### src/rtl/vis_centroid_calc.sv
// vis_centroid_calc: per-frame centroid of a binary mask, divided sequentially after vsync rise.
// Optional CENTROID_MIN_PIXELS_EN rejects objects smaller than MIN_PIXELS.
module vis_centroid_calc #(
  parameter int IMG_H      = 720,
  parameter int IMG_W      = 1280,
  parameter int MIN_PIXELS = 16
) (
  input  logic        clk,
  input  logic        rst,
  input  logic        de,
  input  logic        hsync,
  input  logic        vsync,
  input  logic        mask_in,
  output logic [10:0] x_center,
  output logic [10:0] y_center,
  output logic        found,
  output logic        centroid_valid
);
  typedef enum logic [1:0] {IDLE, CHECK, DIVIDE, DONE} state_t;
  state_t state, state_n;
  logic        vsync_d, frame_end, no_obj, obj, gx, gy;
  logic [10:0] x_pos, y_pos;
  logic [31:0] sum_x, sum_y, qx, qy;
  logic [20:0] cnt, dv, rx, ry;
  logic [21:0] tx, ty;
  logic [4:0]  step;
  assign frame_end = vsync & ~vsync_d;
  assign tx = {rx, qx[31]};
  assign ty = {ry, qy[31]};
  assign gx = tx >= {1'b0, dv};
  assign gy = ty >= {1'b0, dv};
`ifdef CENTROID_MIN_PIXELS_EN
  assign no_obj = dv < 21'(MIN_PIXELS);
  logic unused_hsync;
  assign unused_hsync = hsync;
`else
  assign no_obj = dv == '0;
  logic unused_in;
  assign unused_in = hsync ^ MIN_PIXELS[0];
`endif
  always_ff @(posedge clk or posedge rst)
    if (rst) state <= IDLE;
    else state <= state_n;
  always_comb begin
    state_n = state;
    unique case (state)
      IDLE:    state_n = frame_end ? CHECK : IDLE;
      CHECK:   state_n = no_obj ? DONE : DIVIDE;
      DIVIDE:  state_n = step == 5'd31 ? DONE : DIVIDE;
      default: state_n = IDLE;
    endcase
  end
  always_ff @(posedge clk or posedge rst)
    if (rst) begin
      vsync_d        <= 1'b0;
      x_pos          <= '0;
      y_pos          <= '0;
      sum_x          <= '0;
      sum_y          <= '0;
      cnt            <= '0;
      qx             <= '0;
      qy             <= '0;
      dv             <= '0;
      rx             <= '0;
      ry             <= '0;
      step           <= '0;
      obj            <= 1'b0;
      x_center       <= '1;
      y_center       <= '1;
      found          <= 1'b0;
      centroid_valid <= 1'b0;
    end else begin
      vsync_d <= vsync;
      if (vsync) begin
        x_pos <= '0;
        y_pos <= '0;
      end else if (de) begin
        x_pos <= x_pos == 11'(IMG_W - 1) ? '0 : x_pos + 11'd1;
        if (x_pos == 11'(IMG_W - 1)) y_pos <= y_pos == 11'(IMG_H - 1) ? '0 : y_pos + 11'd1;
      end
      if (frame_end) begin
        sum_x <= '0;
        sum_y <= '0;
        cnt   <= '0;
      end else if (de && mask_in && !vsync) begin
        sum_x <= sum_x + 32'(x_pos);
        sum_y <= sum_y + 32'(y_pos);
        cnt   <= cnt + 21'd1;
      end
      // Operands latch only from IDLE; a frame ending mid-divide is dropped.
      if (frame_end && state == IDLE) begin
        qx <= sum_x;
        qy <= sum_y;
        dv <= cnt;
      end else if (state == DIVIDE) begin
        qx   <= {qx[30:0], gx};
        qy   <= {qy[30:0], gy};
        rx   <= gx ? 21'(tx - {1'b0, dv}) : tx[20:0];
        ry   <= gy ? 21'(ty - {1'b0, dv}) : ty[20:0];
        step <= step + 5'd1;
      end
      if (state == CHECK) begin
        rx   <= '0;
        ry   <= '0;
        step <= '0;
        obj  <= ~no_obj;
      end
      centroid_valid <= state == DONE;
      if (state == DONE) begin
        found    <= obj;
        x_center <= obj ? qx[10:0] : '1;
        y_center <= obj ? qy[10:0] : '1;
      end
    end
endmodule

### config.mk
export PLATFORM = ihp-sg13g2
export DESIGN_NAME = vis_centroid_calc
export DESIGN_NICKNAME = d
export VERILOG_FILES = /design/src/rtl/vis_centroid_calc.sv
export SDC_FILE = /design/constraint.sdc
export NUM_CORES = 1
export LEC_CHECK = 0
export BUFFER_PORTS_ARGS = -buffer_cell sg13g2_buf_2
export CAP_MARGIN = 20
export CORE_MARGIN = 17
export CORE_UTILIZATION = 50
export CTS_CLUSTER_SIZE = 7
export DETAILED_ROUTE_END_ITERATION = 6
export PLACE_DENSITY = 0.68
export RECOVER_POWER = 50
export SLEW_MARGIN = 30
export SYNTH_ARGS = -nofsm -noshare
export SYNTH_HDL_FRONTEND = slang
export SYNTH_SLANG_ARGS = --single-unit
### constraint.sdc
create_clock -name clk -period 10.3 [get_ports clk]
set_input_delay 0.515 -clock clk [delete_from_list [all_inputs] [get_ports clk]]
set_output_delay 0.515 -clock clk [all_outputs]
set_load 0.05 [all_outputs]
==> results of run 1 <==
## cells in the final DEF (no fill, tap or decap), types with 8 or more instances in the layout
master    count
a21o_1       27
a21oi_1      62
a221oi_1     16
a22oi_1      76
and2_1       18
and3_1       10
and4_1        8
buf_1       176
buf_16       41
buf_8         9
dfrbpq_1    267
inv_1        85
mux2_1       19
nand2_1     289
nand2b_1     32
nand3_1      72
nand3b_1     10
nand4_1      26
nor2_1      146
nor2b_1      34
nor3_1       69
nor4_1       10
o21ai_1     171
or2_1         9
xnor2_1      93
xor2_1       44
## where the power goes
group	internal, mW	total (mW)	switching [mW]
Combinational	0.253	0.712	0.459
Sequential	1.66	1.77	0.105
Clock	0.640	0.958	0.317
Total	2.56	3.44	0.881
## tightest hold or removal path: cells and delay by family (launching register included)
family | cells | cell delay [ps]
and+or+nand+nor | 1 | 40
DFF | 1 | 170
AOI/OAI and AO/OA | 1 | 40
## cell families after synthesis
family | after synthesis | share of synthesized area
AOI/OAI and AO/OA | 353 | 0.130
buffers and inverters | 234 | 0.0694
and+or+nand+nor | 757 | 0.234
muxes | 19 | 0.0127
DFF | 267 | 0.481
xor gates and xnor gates | 137 | 0.0731
## final timing paths
path,endpoint,cells after the start
max,rx[1],16
min,found,2
max reg2reg,rx[1],16
min reg2reg,found,2
max in group asynchronous,y_pos[5],7
min in group asynchronous,ry[15],2
## routing by layer
metal	global-route usage	part of all wire	wire length, um	vias to the layer above
Metal1	-	-	-	6315
Metal2	0.215	0.55	25600	5438
Metal3	0.132	0.43	19800	160
Metal4	0	0.016	737	0
Metal5	0	0	0	-
## stage by stage
stage	total power [mW]	worst slack, ps	area (um2)	util
detailed placement	2.50	7280	27100	0.505
global placement	2.48	7360	27100	0.505
CTS	3.46	7280	29200	0.544
finish	3.44	7240	29200	0.543
global route	3.59	6960	29200	0.543
floorplan	2.31	5070	27200	-
## flip-flops by register name, indices dropped and copies added (netlist names), 21 cells and up
register and cells:
sum_x 32, rx 21, qx 32, cnt 21
ry 21, sum_y 32, qy 32, dv 21
## cell type report
class                           instances  area [um2]
Clock buffer                           50        2070
Clock inverter                          1        5.44
Fill cell                            2972       24500
Inverter                               84         457
Multi-Input combinational cell       1266       12200
Sequential cell                       267       13100
Timing Repair Buffer                  178        1300
==> metrics.txt, run 1 <==
setup TNS 0 ps; crit path DAT 3230 ps; Period minus WS final 3060 ps; Core Rows 61; DP HPWL 34.6 mm; post-CTS setup buffers 0; ant diodes 0; CTS Buffer Depth 3; status complete, no violations; post_cts resized 0; initial antenna violation count 0; max-fanout violation count 0; Top-Level Pins 30; clock-pin slew on the worst setup and hold paths 20 ps; CTS tree done; Mapped Nets 1773; Worst Tran Pin Value 578 ps; number of synthesized register bits 267; setup violators final 0; Max-cap violations 0; main area contributors after synthesis dfrbpq_1 48%, nand2_1 7.7%, o21ai_1 5.7%, xnor2_1 5.0%, nor2_1 3.9%; Crit path required time 10460 ps; first-pass GRT wire length 76.1 mm; die area 0.0714 mm2; relative slew slack 0.770; die height 267 um; fin nets 1851; leakage 1680 nW; CP delay by family, top compound AO/OA/AOI/OAI gates; Root Buffer Master buf_8; Fin. Hold Viols 0; Worst Hold Launch found; grt ovf 0; mapped cell area 0.0272 mm2; Fin Hold WS 280 ps; Setup crit end kind flip-flop; largest net degree at the start of global routing 9; DR vias/cell 6.45; Peak supply drop 0.00286 V; Worst Hold Class reg2reg; H-tree depth 3; Detail Route Antenna Nets 0; RSZ-0062 raised after global routing false; core area 0.0537 mm2; Most Frequent Cell on Critical Path o21ai_1; Sink Count 267; GRT Util Overall 0.0846; Startpoint Class flip-flop; CP Class reg2reg; period utilization 0.298; hold buffers post-CTS 0; Residual DRC 0; routed wire length 46.2 mm; register area share after synthesis 0.481; worst flop-to-flop path startpoint dv[0]; DR iter-0 viols 608; Power Density 118 mW/mm2; Fmax 326 MHz; Starting Density 0.507; 1st-pass router iterations 5; CP startpoint dv[0]; top_reg_cell synth dfrbpq_1; top-count cell post-synth nand2_1; worst skew pair latency 310 ps; share of layout cells above drive strength 1 0.0347; Slowest-stage cell, CP o21ai_1; cell breakdown of the critical path nor2b_1 > a21oi_1 > o21ai_1 > o21ai_1 > a22oi_1 > o21ai_1 > and4_1 > nand3b_1 > o21ai_1 > o21ai_1 > a21oi_2 > buf_1 > buf_1 > nor2_1 > xnor2_1 > o21ai_1; Syn. warnings 1; Placed Cells 1795; GP Congestion 0.455; critical path's largest stage delay 260 ps; IO Port Bufs 28; DR WL/cell 25.0 um; vias 11900; Inserted Clock Buffers 48; Synth area leader dfrbpq_1; R2R setup slack 7240 ps; Die X 267 um; synthesis-to-layout area growth 7.13%; fin cells 1846; post-synth top area share 0.481; Synth cell types 39; pins over their slew limit 0; number of global-route vias before repair 12000; Synth Instances 1767; Synth top cells by count 288 x nand2_1, 267 x dfrbpq_1, 171 x o21ai_1; clk_skew 10.8 ps; synthesized area per cell 15.4 um2; CP Buf/Inv Count 2; highest net fanout along the worst path 8; tapcell count 0
(Power assumes the default switching activity.)
==> run 2, diff against run 1 <==
--- a/config.mk
+++ b/config.mk
@@ -11,7 +11,7 @@
 export CORE_UTILIZATION = 50
 export CTS_CLUSTER_SIZE = 7
 export DETAILED_ROUTE_END_ITERATION = 6
-export PLACE_DENSITY = 0.68
+export PLACE_DENSITY = 0.71
 export RECOVER_POWER = 50
 export SLEW_MARGIN = 30
 export SYNTH_ARGS = -nofsm -noshare
==> constraint.sdc (replaced) <==
create_clock -name clk -period 2.7 [get_ports clk]
set_input_delay 0.135 -clock clk [delete_from_list [all_inputs] [get_ports clk]]
set_output_delay 0.135 -clock clk [all_outputs]
set_load 0.05 [all_outputs]
==> metrics.txt, run 2 (synthesis results as in run 1) <==
share of layout cells above drive strength 1 0.0428; Slowest-stage cell, CP dfrbpq_1; CTS Buffer Depth 3; most common cell after layout, fill and taps aside nand2_1; CP Class reg2reg; status complete, no violations; Fin Hold WS 43.8 ps; routed wire length 45.5 mm; Max-cap violations 0; Power Density 446 mW/mm2; die height 267 um; fin cells 1869; Crit path required time 2880 ps; Inserted Clock Buffers 48; number of global-route vias before repair 11900; Fmax 408 MHz; CP delay by family, top compound AO/OA/AOI/OAI gates; Starting Density 0.507; DR iter-0 viols 615; area of the multi-input gates 0.0123 mm2; cell breakdown of the critical path a22oi_1 > or3_2 > nand3_1 > a221oi_1 > o21ai_1 > a221oi_1 > o21ai_1 > a221oi_1 > o21ai_1 > buf_2 > o21ai_1 > a221oi_1 > buf_1 > nand4_1 > xor2_1 > nor2_2; CP startpoint sum_y[1]; Root Buffer Master buf_8; Residual DRC 0; fill cell count 2888; Fin. Hold Viols 0; worst skew pair latency 310 ps; critical path's largest stage delay 230 ps; first-pass GRT wire length 74.2 mm; highest net fanout along the worst path 7; die area 0.0714 mm2; clock-pin slew on the worst setup and hold paths 20 ps; vias 12100; register area 0.0131 mm2; tapcell count 0; Die X 267 um; Worst Tran Pin Value 532 ps; PnR worst setup slack 247 ps; leakage 1690 nW; synthesis-to-layout area growth 7.95%; setup violators final 0; Detail Route Antenna Nets 0; Startpoint Class flip-flop; Period minus WS final 2450 ps; initial antenna violation count 0; Worst Hold Launch de; grt ovf 0; 1st-pass router iterations 5; DR vias/cell 6.45; relative slew slack 0.788; Worst Hold Class in2reg; Peak supply drop 0.00958 V; pins over their slew limit 0; CP Buf/Inv Count 2; CTS tree done; max-fanout violation count 0; DP HPWL 34.0 mm; H-tree depth 3; Core Rows 61; core area 0.0537 mm2; period utilization 0.909; largest net degree at the start of global routing 9; DR WL/cell 24.3 um; Sink Count 267; Layout Utilization 0.547; GRT Util Overall 0.0826; pre-CTS setup slack 94.7 ps; Setup crit end kind flip-flop; total power draw 13.1 mW; fin nets 1874; IO Port Bufs 28; most frequent cells in the layout 288 x nand2_1, 267 x dfrbpq_1, 189 x buf_1; Top-Level Pins 30; GP Congestion 0.470; Placed Cells 1808; crit path DAT 2630 ps; clk_skew 9.26 ps; worst flop-to-flop path startpoint sum_y[1]; ant diodes 0
[run 2: cell count changes in the layout (fill, tap and decap cells not counted), sizes merged]
cell,previous run,this run
buf,228,250
dlygate4sd3,0,1
[run 2: worst paths after layout]
| path | end | slack (ps) | depth (start not counted) |
|---|---|---|---|
| min reg2reg | qy[21] | 280 | 2 |
| max | sum_y[26] | 250 | 16 |
| min | x_pos[0] | 40 | 3 |
| max reg2reg | sum_y[26] | 250 | 16 |
| max in group asynchronous | sum_x[25] | 1490 | 6 |
| min in group asynchronous | rx[16] | 230 | 2 |
[run 2: what timing repair did]
action                                 4_1_cts  5_1_grt
setup endpoints to repair                    0       46
hold buffers                                 1        0
gates resized for setup                      0        7
setup buffers                                0        9
endpoints found under the hold margin        3        0
[run 2: power by group]
| group | internal (mW) | switching (mW) |
|---|---|---|
| clock | 2.44 | 1.19 |
| combinational | 0.991 | 1.72 |
| sequential | 6.35 | 0.406 |
| total | 9.78 | 3.32 |
[run 2: area by class of cell]
cell class,instances,area share
Clock inverter,1,0.000185
Sequential cell,267,0.445
Inverter,84,0.0157
Timing Repair Buffer,201,0.0507
Clock buffer,50,0.0705
Multi-Input combinational cell,1266,0.418
[run 2: layer usage]
layer / vias to the layer above / GRT usage / routed length, um
Metal2: 5451 / 0.210 / 24800
Metal5: - / 0 / 34
Metal4: 6 / 0.00198 / 1340
Metal1: 6350 / - / -
Metal3: 253 / 0.127 / 19300
[run 2: through the flow]
stage               cell area (um2)  setup TNS, ps
floorplan                     27200              0
global placement              27200              0
detailed placement            27200              0
CTS                           29300              0
global route                  29400          -1.09
finish                        29400              0
[run 2: tightest hold or removal path: cells and delay by family]
kind          cells  cell delay [ps]
buf+inv           1               80
xor+xnor          1               70
simple gates      1               30
==> run 3, diff against run 2 <==
==> constraint.sdc (replaced) <==
create_clock -name clk -period 2.7 [get_ports clk]
set_input_delay 0.405 -clock clk [delete_from_list [all_inputs] [get_ports clk]]
set_output_delay 0.405 -clock clk [all_outputs]
set_load 0.05 [all_outputs]
==> metrics.txt, run 3 (synthesis results as in run 1) <==
Fin. Hold Viols 0; Power Density 446 mW/mm2; ant diodes 0; Fmax 394 MHz; fin area 0.0295 mm2; setup TNS 0 ps; cell breakdown of the critical path a22oi_1 > or3_2 > nand3_1 > a221oi_1 > o21ai_1 > a221oi_1 > buf_1 > o21ai_1 > a221oi_1 > o21ai_1 > o21ai_1 > a221oi_1 > buf_2 > buf_1 > nand2_1 > xor2_1 > nor2_1; fill cell count 2924; Worst Tran Pin Value 508 ps; worst skew pair latency 300 ps; Setup crit end kind flip-flop; most common cell after layout, fill and taps aside nand2_1; max-fanout violation count 0; Die X 267 um; Period minus WS final 2540 ps; Post-DP Area 0.0273 mm2; leakage 1670 nW; core area 0.0537 mm2; synthesis-to-layout area growth 8.43%; Inserted Clock Buffers 48; CP Class reg2reg; clock-pin slew on the worst setup and hold paths 20 ps; largest net degree at the start of global routing 9; cells on worst reg2reg path 17; hold path cells 2; H-tree depth 3; DR iter-0 viols 704; tapcell count 0; Worst Hold Class reg2reg; crit path DAT 2710 ps; fin nets 1889; die height 267 um; Core Rows 61; status complete, no violations; grt ovf 0; period utilization 0.940; first-pass GRT wire length 76.5 mm; DR vias/cell 6.45; 1st-pass router iterations 5; DR WL/cell 24.7 um; Top-Level Pins 30; setup violators final 0; Slowest-stage cell, CP a221oi_1; Startpoint Class flip-flop; Crit path required time 2880 ps; IO Port Bufs 28; Max-cap violations 0; routed wire length 46.6 mm; Sink Count 267; GP Congestion 0.456; initial antenna violation count 0; total power draw 13.2 mW; share of layout cells above drive strength 1 0.0446; pre-CTS setup slack -3.51 ps; Starting Density 0.507; critical path's largest stage delay 240 ps; pins over their slew limit 0; most frequent cells in the layout 288 x nand2_1, 267 x dfrbpq_1, 198 x buf_1; PnR worst setup slack 163 ps; clk_skew 10.0 ps; CTS tree done; highest net fanout along the worst path 6; CTS Buffer Depth 3; vias 12200; GRT Util Overall 0.0850; die area 0.0714 mm2; Peak supply drop 0.00824 V; Root Buffer Master buf_8; DP HPWL 35.1 mm; Detail Route Antenna Nets 0; hold buffers post-CTS 0; relative slew slack 0.797; Residual DRC 0; number of global-route vias before repair 12100
run 3: final timing paths:
path                           from   endpoint  slack [ps]
max                        sum_y[1]  sum_y[24]         160
min                          qx[23]     qx[23]         290
max reg2reg                sum_y[1]  sum_y[24]         160
min reg2reg                  qx[23]     qx[23]         290
max in group asynchronous       rst  sum_y[27]        1290
min in group asynchronous       rst    vsync_d         390
run 3: cell type report:
type                    count  area [um2]  area share
multi-input cells        1266       12300       0.415
flip-flops and latches    267       13100       0.443
repair buffers            216        1630      0.0553
inverters                  84         457      0.0155
clock inverters             1        5.44    0.000184
clock buffers              50        2070      0.0702
run 3: repair_timing:
| item | CTS | global route |
|---|---|---|
| gates resized for setup | 0 | 6 |
| setup buffers | 2 | 12 |
| setup endpoints to repair | 1 | 58 |
| pin swaps | 1 | 10 |
run 3: power by group:
group,internal [mW],total [mW],switching (mW)
Combinational,1.01,2.77,1.76
Clock,2.44,3.64,1.20
Sequential,6.35,6.75,0.399
run 3: stage by stage:
stage / instances / util / hold WS (ps)
after floorplan: 1767 / - / 267
after global placement: 1819 / 0.509 / 274
after detailed placement: 1819 / 0.509 / 279
after CTS: 1872 / 0.548 / 287
after global routing: 1884 / 0.550 / 296
final: 1884 / 0.550 / 285
run 3: critical path, delay by kind of cell (launching register included):
kind | cells | cell delay (ps)
xor gates and xnor gates | 1 | 100
DFF | 1 | 220
buffers and inverters | 3 | 370
AOI/OAI and AO/OA | 9 | 1390
and+or+nand+nor | 4 | 330
run 3: routing by layer:
metal   wire length (um)  track usage
Metal5                 0            0
Metal4              1140     0.000421
Metal3             19400        0.128
Metal2             26100        0.221
